===== config.mk =====
export PLATFORM = ihp-sg13g2
export DESIGN_NAME = sls_serial_sub_v
export DESIGN_NICKNAME = d
export VERILOG_FILES = /design/src/rtl/sls_serial_sub_v.sv
export SDC_FILE = /design/constraint.sdc
export NUM_CORES = 1
export LEC_CHECK = 0
export BUFFER_PORTS_ARGS = -buffer_cell sg13g2_buf_1
export CAP_MARGIN = 10
export CORE_ASPECT_RATIO = 1.25
export CORE_MARGIN = 20
export CORE_UTILIZATION = 35
export DETAILED_ROUTE_END_ITERATION = 7
export PLACE_DENSITY_LB_ADDON = 0.12
export SLEW_MARGIN = 10
export SYNTH_ARGS = -nofsm -noshare
export SYNTH_HDL_FRONTEND = slang
export SYNTH_SLANG_ARGS = --single-unit

===== constraint.sdc =====
create_clock -name clk -period 0.9 [get_ports clk]
set_input_delay 0.135 -clock clk [delete_from_list [all_inputs] [get_ports clk]]
set_output_delay 0.135 -clock clk [all_outputs]
set_load 0.01 [all_outputs]

===== src/rtl/sls_serial_sub_v.sv =====
// Bit-serial ripple subtractor: diff = x - y - bin, one bit per clock, LSB first.
// One full-subtractor cell plus a borrow flip-flop. Operands load on start and the
// parallel result is flagged by a single-cycle done pulse.
// Optional build macro SLS_SERIAL_ADDSUB_EN adds an add_n port that turns the cell
// into a full adder (bin becomes carry-in, bout becomes carry-out).
module sls_serial_sub_v #(
  parameter int unsigned WIDTH = 8
) (
  input  logic             clk,
  input  logic             rst,
  input  logic             start,
  input  logic [WIDTH-1:0] x_in,
  input  logic [WIDTH-1:0] y_in,
  input  logic             bin,
`ifdef SLS_SERIAL_ADDSUB_EN
  input  logic             add_n,
`endif
  output logic [WIDTH-1:0] diff,
  output logic             bout,
  output logic             ovf,
  output logic             busy,
  output logic             done
);

  localparam int unsigned CntW = (WIDTH > 1) ? $clog2(WIDTH) : 1;
  localparam logic [CntW-1:0] CntLast = CntW'(WIDTH - 1);

  typedef enum logic [0:0] {StIdle, StShift} state_e;

  state_e           state_q;
  logic [WIDTH-1:0] xr_q, yr_q, diff_q;
  logic             br_q, xs_q, ys_q;
  logic [CntW-1:0]  cnt_q;
  logic             bout_q, ovf_q, busy_q, done_q;
`ifdef SLS_SERIAL_ADDSUB_EN
  logic             add_q;
`endif

  logic             d_bit, b_next, ovf_next;
  logic [WIDTH-1:0] diff_shift;

  // Single arithmetic cell operating on the current LSBs, plus the result shifter.
  always_comb begin
    d_bit    = xr_q[0] ^ yr_q[0] ^ br_q;
    b_next   = (~xr_q[0] & yr_q[0]) | (~(xr_q[0] ^ yr_q[0]) & br_q);
    ovf_next = (xs_q != ys_q) && (d_bit != xs_q);
`ifdef SLS_SERIAL_ADDSUB_EN
    if (add_q) begin
      b_next   = (xr_q[0] & yr_q[0]) | (br_q & (xr_q[0] ^ yr_q[0]));
      ovf_next = (xs_q == ys_q) && (d_bit != xs_q);
    end
`endif
    // Written as shift-then-insert so WIDTH=1 needs no special case.
    diff_shift            = diff_q >> 1;
    diff_shift[WIDTH-1]   = d_bit;
  end

  // Control FSM and datapath registers; all outputs are registered.
  always_ff @(posedge clk) begin
    if (rst) begin
      state_q <= StIdle;
      xr_q    <= '0;
      yr_q    <= '0;
      br_q    <= 1'b0;
      xs_q    <= 1'b0;
      ys_q    <= 1'b0;
      cnt_q   <= '0;
      diff_q  <= '0;
      bout_q  <= 1'b0;
      ovf_q   <= 1'b0;
      busy_q  <= 1'b0;
      done_q  <= 1'b0;
`ifdef SLS_SERIAL_ADDSUB_EN
      add_q   <= 1'b0;
`endif
    end else begin
      case (state_q)
        StIdle: begin
          done_q <= 1'b0;
          if (start) begin
            xr_q    <= x_in;
            yr_q    <= y_in;
            br_q    <= bin;
            xs_q    <= x_in[WIDTH-1];
            ys_q    <= y_in[WIDTH-1];
            cnt_q   <= '0;
            busy_q  <= 1'b1;
            state_q <= StShift;
`ifdef SLS_SERIAL_ADDSUB_EN
            add_q   <= add_n;
`endif
          end
        end
        StShift: begin
          diff_q <= diff_shift;
          xr_q   <= xr_q >> 1;
          yr_q   <= yr_q >> 1;
          br_q   <= b_next;
          cnt_q  <= cnt_q + 1'b1;
          if (cnt_q == CntLast) begin
            bout_q  <= b_next;
            ovf_q   <= ovf_next;
            busy_q  <= 1'b0;
            done_q  <= 1'b1;
            state_q <= StIdle;
          end
        end
        default: state_q <= StIdle;
      endcase
    end
  end

  assign diff = diff_q;
  assign bout = bout_q;
  assign ovf  = ovf_q;
  assign busy = busy_q;
  assign done = done_q;

endmodule


==> flow_metrics.env, run 1 <==
export IMPL_outcome="finished clean"
export IMPL_reg2reg_depth=4
export IMPL_stdcell_count=269
export IMPL_antenna_cells=0
export IMPL_nNetsFinal=286
export IMPL_tap_cells=0
export IMPL_critPathCaptureType="register"
export IMPL_syn_inst=178
export IMPL_critPathArrivalTime_ns=0.93
export IMPL_setup_ws_ns=0.0760
export IMPL_routed_wl_mm=5.22
export IMPL_cts_tree="built"
export IMPL_fanout_violations=0
export IMPL_clockBufferDepth=2
export IMPL_synthDistinctLibCells=22
export IMPL_portBuffers=31
export IMPL_fillers=535
export IMPL_synth_area_um2=3080
export IMPL_rows=27
export IMPL_grt_pass1_vias=1416
export IMPL_ys_ff_latch=35
export IMPL_cts_htree_levels=3
export IMPL_antenna_found_initial=0
export IMPL_finalPower_mw=3.23
export IMPL_r2r_start="br_q$_SDFFE_PP0P_"
export IMPL_ir_drop_v=0.00331
export IMPL_clkSlewWorstSetupHoldPaths_ns=0.04
export IMPL_numCtsBuffers=9
export IMPL_maxCapViolCount=0
export IMPL_place_area_um2=3660
export IMPL_setup_viol=0
export IMPL_rsz0062_at_grt="false"
export IMPL_drc=0
export IMPL_clock_skew_ns=0.00229
export IMPL_io_pins=32
export IMPL_die_y_um=145
export IMPL_design_area_um2=3830
export IMPL_post_place_ws_ns=0.0148
export IMPL_wl_per_cell_um=19.4
export IMPL_core_um2=8520
export IMPL_ctsHoldBuffers=0
export IMPL_ys_warn_count=1
export IMPL_syn2layout_area_growth_pct=24.3
export IMPL_setup_tns_ns=0
export IMPL_hold_start="y_in[7]"
export IMPL_clkSinkCount=35
export IMPL_dpl_hpwl_mm=4.10
export IMPL_r2r_slack_ns=0.08
export IMPL_hp_class="in -> reg"
export IMPL_cp_required_ns=1.01
export IMPL_holdWs_ns=0.0944
export IMPL_ant_nets=0
export IMPL_fin_crit_sh=0.916
export IMPL_p_leak_nw=304
export IMPL_overflow=0
export IMPL_routabilityCongestion=0.493
export IMPL_powerDensity_nw_per_um2=843
export IMPL_start_kind="register"
export IMPL_start_util=0.361
export IMPL_crit_type="reg -> reg"
export IMPL_synth_avg_cell_area_um2=17.3
export IMPL_slew_violations=0
export IMPL_fin_util=0.449
export IMPL_whs_path_depth=3
export IMPL_critPathMaxFanout=4
export IMPL_root_buffer="buf_4"
export IMPL_grt_pass1_wl_mm=8.75
export IMPL_max_freq_ghz=1.21
export IMPL_drtPass1Iterations=4
export IMPL_hold_viol=0
export IMPL_final_layout_size_suffix_gt1_frac=0.0855
export IMPL_vias=1319
export IMPL_insertion_delay_ns=0.22
export IMPL_track_usage=0.0445
export IMPL_slew_headroom=0.928
export IMPL_worstReg2RegEnd="ovf$_SDFFE_PP0P_"
export IMPL_routed_via_density=4.90
export IMPL_worstHoldEndpoint="ys_q$_SDFFE_PP0P_"
export IMPL_place_inst=254
export IMPL_timing_final_crit_period_ns=0.824
export IMPL_worst_slew_pin_slew_ns=0.180
export IMPL_dieArea_um2=17900
export IMPL_die_w_um=124
export IMPL_multi_input_area_um2=1240
export IMPL_ys_seq_area_frac=0.557
export IMPL_grt_max_degree=9
export IMPL_seqCellArea_um2=1720
export IMPL_drtIter0Drc=33
sequential cells by signal, summed over array words and instances (netlist names):
register,flops
state_q,1
br_q,1
xs_q,1
bout,1
xr_q,8
cnt_q,3
busy,1
diff,8
ys_q,1
ovf,1
yr_q,8
done,1
worst max-delay path: stages (launching register included):
cell	delay (ns)
dfrbpq_2	0.21
xnor2_1	0.11
xnor2_1	0.13
mux2_1	0.20
a21oi_2	0.06
cells in the final DEF (no fill, tap or decap), drive strengths merged, types with 3 or more instances in the layout:
cell type	n
mux2	16
inv	7
tiehi	35
nand2	47
nor3	6
xnor2	3
dfrbpq	35
a21oi	30
buf	63
nor2	10
nand2b	4
o21ai	4
nor2b	6
layer usage:
layer | track usage | routed length (um) | share of wire | vias to the layer above
Metal1 | - | - | - | 766
Metal3 | 0.0671 | 2240 | 0.43 | 6
Metal2 | 0.117 | 2950 | 0.56 | 547
Metal4 | 0 | 35 | 0.0067 | 0
Metal5 | 0 | 0 | 0 | -
final cells by class:
type / count / area share
tie cells: 35 / 0.0664
flip-flops and latches: 35 / 0.448
inverters: 2 / 0.00332
multi-input cells: 129 / 0.325
repair buffers: 54 / 0.116
clock inverters: 5 / 0.00711
clock buffers: 9 / 0.0341
cell families (layout without fill, tap and decap cells):
group	Yosys count	after routing	share of synthesized area
other	1	35	0.00236
AO/OA/AOI/OAI	35	35	0.105
multiplexers	16	16	0.0949
buffers and inverters	13	70	0.0365
AND/OR/NAND/NOR	75	75	0.190
flip-flops	35	35	0.557
XOR/XNOR	3	3	0.0141
timing repair:
item,CTS,global route
endpoints found under the setup margin,1,2
setup buffers,1,0
gates resized for setup,0,1
gates cloned,0,0
pin swaps,1,2
power breakdown:
part,internal (mW),total [mW],switching (mW)
combinational,0.126,0.263,0.137
clock,0.383,0.758,0.375
sequential,2.18,2.21,0.0257
worst max path at each step:
| stage | from | to | slack [ns] | cells after the start |
|---|---|---|---|---|
| after detailed placement | br_q$_SDFFE_PP0P_ | ovf$_SDFFE_PP0P_ | 0.01 | 4 |
| after global routing | br_q$_SDFFE_PP0P_ | ovf$_SDFFE_PP0P_ | 0.01 | 4 |
| final | br_q$_SDFFE_PP0P_ | ovf$_SDFFE_PP0P_ | 0.08 | 4 |
| after global placement | br_q$_SDFFE_PP0P_ | ovf$_SDFFE_PP0P_ | 0.009 | 4 |
| after CTS | br_q$_SDFFE_PP0P_ | ovf$_SDFFE_PP0P_ | 0.03 | 4 |
| after floorplan | yr_q[0]$_SDFFE_PP0P_ | ovf$_SDFFE_PP0P_ | 0.12 | 4 |
Yosys cell counts (all sizes together):
| master | n | share of area |
|---|---|---|
| o21ai | 4 | 0.012 |
| nor2b | 6 | 0.018 |
| tiehi | 1 | 0.0024 |
| inv | 2 | 0.0041 |
| nand3 | 1 | 0.0029 |
| nand2b | 4 | 0.012 |
| mux2 | 16 | 0.095 |
| a21oi | 30 | 0.090 |
| xnor2 | 3 | 0.014 |
| nor3 | 6 | 0.018 |
| nand3b | 1 | 0.0041 |
| dfrbpq | 35 | 0.56 |
| nand2 | 47 | 0.11 |
| nor2 | 10 | 0.025 |
| a22oi | 1 | 0.0035 |
| buf | 11 | 0.032 |
Power figures use the tool's default switching activity.
==> run 2, diff against run 1 <==
--- a/config.mk
+++ b/config.mk
@@ -5,6 +5,7 @@
 export SDC_FILE = /design/constraint.sdc
 export NUM_CORES = 1
 export LEC_CHECK = 0
+export ABC_AREA = 1
 export BUFFER_PORTS_ARGS = -buffer_cell sg13g2_buf_1
 export CAP_MARGIN = 10
 export CORE_ASPECT_RATIO = 1.25
==> flow_metrics.env, run 2 <==
export IMPL_outcome="finished clean"
export IMPL_cp_required_ns=1.00
export IMPL_start_util=0.365
export IMPL_setup_viol=0
export IMPL_finalPower_mw=3.23
export IMPL_setup_tns_ns=0
export IMPL_drtPass1Iterations=4
export IMPL_grt_pass1_vias=1357
export IMPL_routed_wl_mm=5.06
export IMPL_seqCellArea_um2=1720
export IMPL_ys_flop_type="dfrbpq_1"
export IMPL_portBuffers=31
export IMPL_dieArea_um2=17300
export IMPL_timing_final_crit_period_ns=0.800
export IMPL_hold_start="y_in[7]"
export IMPL_synth_most_common_cell="dfrbpq_1"
export IMPL_wl_per_cell_um=19.9
export IMPL_critPathCaptureType="register"
export IMPL_ctsHoldBuffers=0
export IMPL_synth_comb_area_leader="compound AO/OA/AOI/OAI gates"
export IMPL_synth_avg_cell_area_um2=17.5
export IMPL_reg2reg_depth=4
export IMPL_post_synth_top_area_fraction=0.585
export IMPL_worstReg2RegEnd="yr_q[6]$_SDFFE_PP0P_"
export IMPL_clkSlewWorstSetupHoldPaths_ns=0.04
export IMPL_synth_area_um2=2930
export IMPL_hp_class="in -> reg"
export IMPL_routabilityCongestion=0.502
export IMPL_mostFrequentLayoutCells="buf_1, tiehi, dfrbpq_1"
export IMPL_worstHoldEndpoint="yr_q[7]$_SDFFE_PP0P_"
export IMPL_synth_top_area_cell="dfrbpq_1"
export IMPL_crit_type="reg -> reg"
export IMPL_clockBufferDepth=2
export IMPL_ys_seq_area_frac=0.585
export IMPL_core_um2=8020
export IMPL_die_w_um=122
export IMPL_final_layout_size_suffix_gt1_frac=0.133
export IMPL_drc=0
export IMPL_r2r_slack_ns=0.1
export IMPL_io_pins=32
export IMPL_slew_headroom=0.936
export IMPL_insertion_delay_ns=0.22
export IMPL_whs_path_depth=3
export IMPL_synthTopCellsByCount="dfrbpq_1, a21oi_1, nand2_1"
export IMPL_grt_pass1_wl_mm=8.23
export IMPL_synthDistinctLibCells=21
export IMPL_synthSimpleGateAreaFrac=0.153
export IMPL_die_y_um=142
export IMPL_clock_skew_ns=0.00366
export IMPL_max_freq_ghz=1.25
export IMPL_cts_tree="built"
export IMPL_cts_htree_levels=3
export IMPL_fin_crit_sh=0.889
export IMPL_tap_cells=0
export IMPL_overflow=0
export IMPL_ys_warn_count=1
export IMPL_syn_inst=167
export IMPL_ant_nets=0
export IMPL_syn2layout_area_growth_pct=23.2
export IMPL_grt_max_degree=9
export IMPL_synth_area_mux_share=0
export IMPL_final_common_cell="buf_1"
export IMPL_ir_drop_v=0.00426
export IMPL_maxCapViolCount=0
export IMPL_synth_xor_area_frac=0
export IMPL_ys_ff_latch=35
export IMPL_hold_viol=0
export IMPL_antenna_cells=0
export IMPL_synthTopCellsByArea="dfrbpq_1, a21oi_1, nand2_1"
export IMPL_r2r_start="state_q$_SDFF_PP0_"
export IMPL_vias=1282
export IMPL_nNetsFinal=272
export IMPL_critPathMaxFanout=8
export IMPL_antenna_found_initial=0
export IMPL_fanout_violations=0
export IMPL_start_kind="register"
export IMPL_slew_violations=0
export IMPL_worst_slew_pin_slew_ns=0.161
export IMPL_holdWs_ns=0.0992
export IMPL_p_leak_nw=283
export IMPL_dpl_hpwl_mm=3.95
export IMPL_track_usage=0.0451
export IMPL_rsz0062_at_grt="false"
export IMPL_drtIter0Drc=44
export IMPL_rows=26
export IMPL_root_buffer="buf_4"
export IMPL_critPathArrivalTime_ns=0.90
export IMPL_numCtsBuffers=9
export IMPL_fillers=517
export IMPL_multi_input_area_um2=1000
export IMPL_synth_compound_area_frac=0.188
export IMPL_powerDensity_nw_per_um2=894
export IMPL_clkSinkCount=35
export IMPL_routed_via_density=5.03
run 2: repair_timing:
item	CTS	global route
resized for setup	0	2
setup buffers	0	2
setup endpoints to repair	0	18
run 2: cell type report:
cell class / instances / area share
clock buffer: 9 / 0.0362
clock inverter: 5 / 0.00754
inverter: 16 / 0.0271
multi-input combinational: 107 / 0.278
sequential: 35 / 0.475
tie: 35 / 0.0704
timing repair buffer: 48 / 0.106
run 2: logic make-up (layout without fill, tap and decap cells):
logic type             after synthesis  count (layout)
and+or+nand+nor                     54              54
AOI/OAI and AO/OA                   53              53
DFF                                 35              35
other                                1              35
buffers and inverters               24              78
run 2: power breakdown:
group / total, mW / switching (mW) / internal [mW]
logic: 0.239 / 0.144 / 0.0947
registers: 2.24 / 0.0328 / 2.20
clock network: 0.752 / 0.370 / 0.382
run 2: layer usage:
layer	vias up	wire length, um	track usage
Metal1	734	-	-
Metal2	533	2750	0.115
Metal3	15	2240	0.0704
Metal4	0	72	0
Metal5	-	0	0
run 2: stage by stage:
stage | utilization | setup WS (ns) | area, um2 | instances
5_1_grt | 0.450 | 0.0332 | 3610 | 255
3_3_place_gp | 0.428 | 0.0703 | 3430 | 239
4_1_cts | 0.448 | 0.0285 | 3590 | 253
3_5_place_dp | 0.428 | 0.0422 | 3430 | 239
6_report | 0.450 | 0.0999 | 3610 | 255
2_1_floorplan | - | 0.174 | 3180 | 201
run 2: worst max-delay path by stage:
stage	from	end	slack, ns	depth (start not counted)
global route	state_q$_SDFF_PP0_	yr_q[5]$_SDFFE_PP0P_	0.03	4
detailed placement	state_q$_SDFF_PP0_	yr_q[6]$_SDFFE_PP0P_	0.04	4
global placement	state_q$_SDFF_PP0_	xr_q[7]$_SDFFE_PP0P_	0.07	4
floorplan	state_q$_SDFF_PP0_	xs_q$_SDFFE_PP0P_	0.17	4
finish	state_q$_SDFF_PP0_	yr_q[6]$_SDFFE_PP0P_	0.1	4
CTS	state_q$_SDFF_PP0_	yr_q[6]$_SDFFE_PP0P_	0.03	4
run 2: worst max-delay path: stages, from the launching register on:
cell and delay (ns):
dfrbpq_2 0.23, nor2_2 0.15, buf_1 0.15, a221oi_1 0.08
nor2_1 0.06
==> run 3, diff against run 2 <==
--- a/config.mk
+++ b/config.mk
@@ -13,6 +13,7 @@
 export CORE_UTILIZATION = 35
 export DETAILED_ROUTE_END_ITERATION = 7
 export PLACE_DENSITY_LB_ADDON = 0.12
+export SETUP_SLACK_MARGIN = 0.15
 export SLEW_MARGIN = 10
 export SYNTH_ARGS = -nofsm -noshare
 export SYNTH_HDL_FRONTEND = slang
==> constraint.sdc (replaced) <==
create_clock -name clk -period 0.9 [get_ports clk]
set_input_delay 0.135 -clock clk [delete_from_list [all_inputs] [get_ports clk]]
set_output_delay 0.135 -clock clk [all_outputs]
set_load 0.02 [all_outputs]
==> flow_metrics.env, run 3 (same netlist as run 2, synthesis figures left out) <==
export IMPL_wl_per_cell_um=19.6
export IMPL_dieArea_um2=17300
export IMPL_drtPass1Iterations=4
export IMPL_portBuffers=31
export IMPL_critPathCaptureType="register"
export IMPL_timing_final_crit_period_ns=0.756
export IMPL_worstReg2RegEnd="xr_q[2]$_SDFFE_PP0P_"
export IMPL_hp_class="in -> reg"
export IMPL_cts_htree_levels=3
export IMPL_rsz0062_at_grt="true"
export IMPL_p_leak_nw=277
export IMPL_start_util=0.365
export IMPL_syn2layout_area_growth_pct=27.1
export IMPL_final_common_cell="buf_1"
export IMPL_maxCapViolCount=0
export IMPL_die_w_um=122
export IMPL_setup_viol=0
export IMPL_vias=1286
export IMPL_r2r_slack_ns=0.14
export IMPL_max_freq_ghz=1.32
export IMPL_slew_headroom=0.937
export IMPL_hold_viol=0
export IMPL_whs_path_depth=3
export IMPL_critPathMaxFanout=8
export IMPL_tap_cells=0
export IMPL_routed_via_density=4.89
export IMPL_outcome="finished clean"
export IMPL_hold_start="y_in[7]"
export IMPL_mostFrequentLayoutCells="buf_1, tiehi, dfrbpq_1"
export IMPL_setup_tns_ns=0
export IMPL_worstHoldEndpoint="ys_q$_SDFFE_PP0P_"
export IMPL_io_pins=32
export IMPL_antenna_found_initial=0
export IMPL_fanout_violations=0
export IMPL_grt_max_degree=9
export IMPL_crit_chain="buf_2, buf_4, a221oi_1, nor2_1"
export IMPL_cp_top_family="flip-flops"
export IMPL_powerDensity_nw_per_um2=876
export IMPL_grt_pass1_vias=1378
export IMPL_slew_violations=0
export IMPL_die_y_um=142
export IMPL_r2r_start="state_q$_SDFF_PP0_"
export IMPL_finalPower_mw=3.26
export IMPL_cp_required_ns=1.01
export IMPL_worst_slew_pin_slew_ns=0.159
export IMPL_cp_num_buf_inv=2
export IMPL_insertion_delay_ns=0.22
export IMPL_track_usage=0.0454
export IMPL_core_um2=8020
export IMPL_nNetsFinal=280
export IMPL_root_buffer="buf_4"
export IMPL_ant_nets=0
export IMPL_grt_pass1_wl_mm=8.29
export IMPL_clockBufferDepth=2
export IMPL_stdcell_count=263
export IMPL_rows=26
export IMPL_start_kind="register"
export IMPL_routabilityCongestion=0.502
export IMPL_place_inst=239
export IMPL_numCtsBuffers=9
export IMPL_ctsHoldBuffers=0
export IMPL_clock_skew_ns=0.00362
export IMPL_clkSlewWorstSetupHoldPaths_ns=0.04
export IMPL_final_layout_size_suffix_gt1_frac=0.194
export IMPL_clkSinkCount=35
export IMPL_drc=0
export IMPL_routed_wl_mm=5.14
export IMPL_critPathArrivalTime_ns=0.86
export IMPL_dpl_hpwl_mm=3.95
export IMPL_reg2reg_depth=4
export IMPL_cts_tree="built"
export IMPL_cp_slowest_cell="dfrbpq_2"
export IMPL_fin_crit_sh=0.840
export IMPL_drtIter0Drc=44
export IMPL_overflow=0
export IMPL_critical_path_max_stage_delay_ns=0.22
export IMPL_ir_drop_v=0.00491
export IMPL_antenna_cells=0
export IMPL_crit_type="reg -> reg"
## run 3: changes by cell type in the layout (fill, tap and decap cells not counted)
| cell | change |
|---|---|
| dfrbpq_2 | +3 |
| nand2_2 | +6 |
| buf_2 | +4 |
| buf_4 | +1 |
| inv_2 | +1 |
| inv_1 | -3 |
| inv_4 | +2 |
| buf_1 | +3 |
| nand2_1 | -6 |
| dfrbpq_1 | -3 |
## run 3: tightest hold or removal path, cell delays in order
cell and delay, ns:
buf_1 0.06, nand2_2 0.05, a21oi_2 0.05
## run 3: worst max path at each step
| stage | start | to | cells after the start | slack [ns] |
|---|---|---|---|---|
| final | state_q$_SDFF_PP0_ | xr_q[2]$_SDFFE_PP0P_ | 4 | 0.14 |
| after global routing | state_q$_SDFF_PP0_ | yr_q[0]$_SDFFE_PP0P_ | 4 | 0.07 |
| after CTS | state_q$_SDFF_PP0_ | xr_q[2]$_SDFFE_PP0P_ | 4 | 0.14 |
| after detailed placement | state_q$_SDFF_PP0_ | yr_q[6]$_SDFFE_PP0P_ | 4 | 0.04 |
| after global placement | state_q$_SDFF_PP0_ | xr_q[7]$_SDFFE_PP0P_ | 4 | 0.07 |
| after floorplan | state_q$_SDFF_PP0_ | xs_q$_SDFFE_PP0P_ | 4 | 0.17 |
## run 3: layout make-up
cell class,instances,area (um2)
fillers,515,4300
clock inverters,5,27.2
multi-input cells,107,1030
inverters,16,111
flip-flops and latches,35,1720
tie cells,35,254
clock buffers,9,131
repair buffers,56,454
## run 3: metrics by stage
step | utilization | setup WS, ns | area (um2) | hold slack (ns)
2_1_floorplan | - | 0.174 | 3180 | 0.193
3_3_place_gp | 0.428 | 0.0703 | 3430 | 0.280
3_5_place_dp | 0.428 | 0.0422 | 3430 | 0.282
4_1_cts | 0.458 | 0.135 | 3670 | 0.0862
5_1_grt | 0.464 | 0.0658 | 3720 | 0.0865
6_report | 0.464 | 0.144 | 3720 | 0.0937
## run 3: power by group
group	internal (mW)	switching, mW
registers	2.21	0.0330
clock network	0.382	0.371
logic	0.107	0.161
## run 3: layer usage
metal	global-route usage	part of all wire	vias up	wire, um
Metal5	0	0	-	0
Metal3	0.0710	0.43	4	2230
Metal2	0.116	0.56	534	2880
Metal4	0	0.0056	0	29
Metal1	-	-	748	-
## run 3: what timing repair did
item                       in CTS  in global routing
setup buffers                   6                  4
resized for setup              15                  7
setup endpoints to repair      29                 29
hold endpoints to repair        0                  0
pin swaps                       7                 10
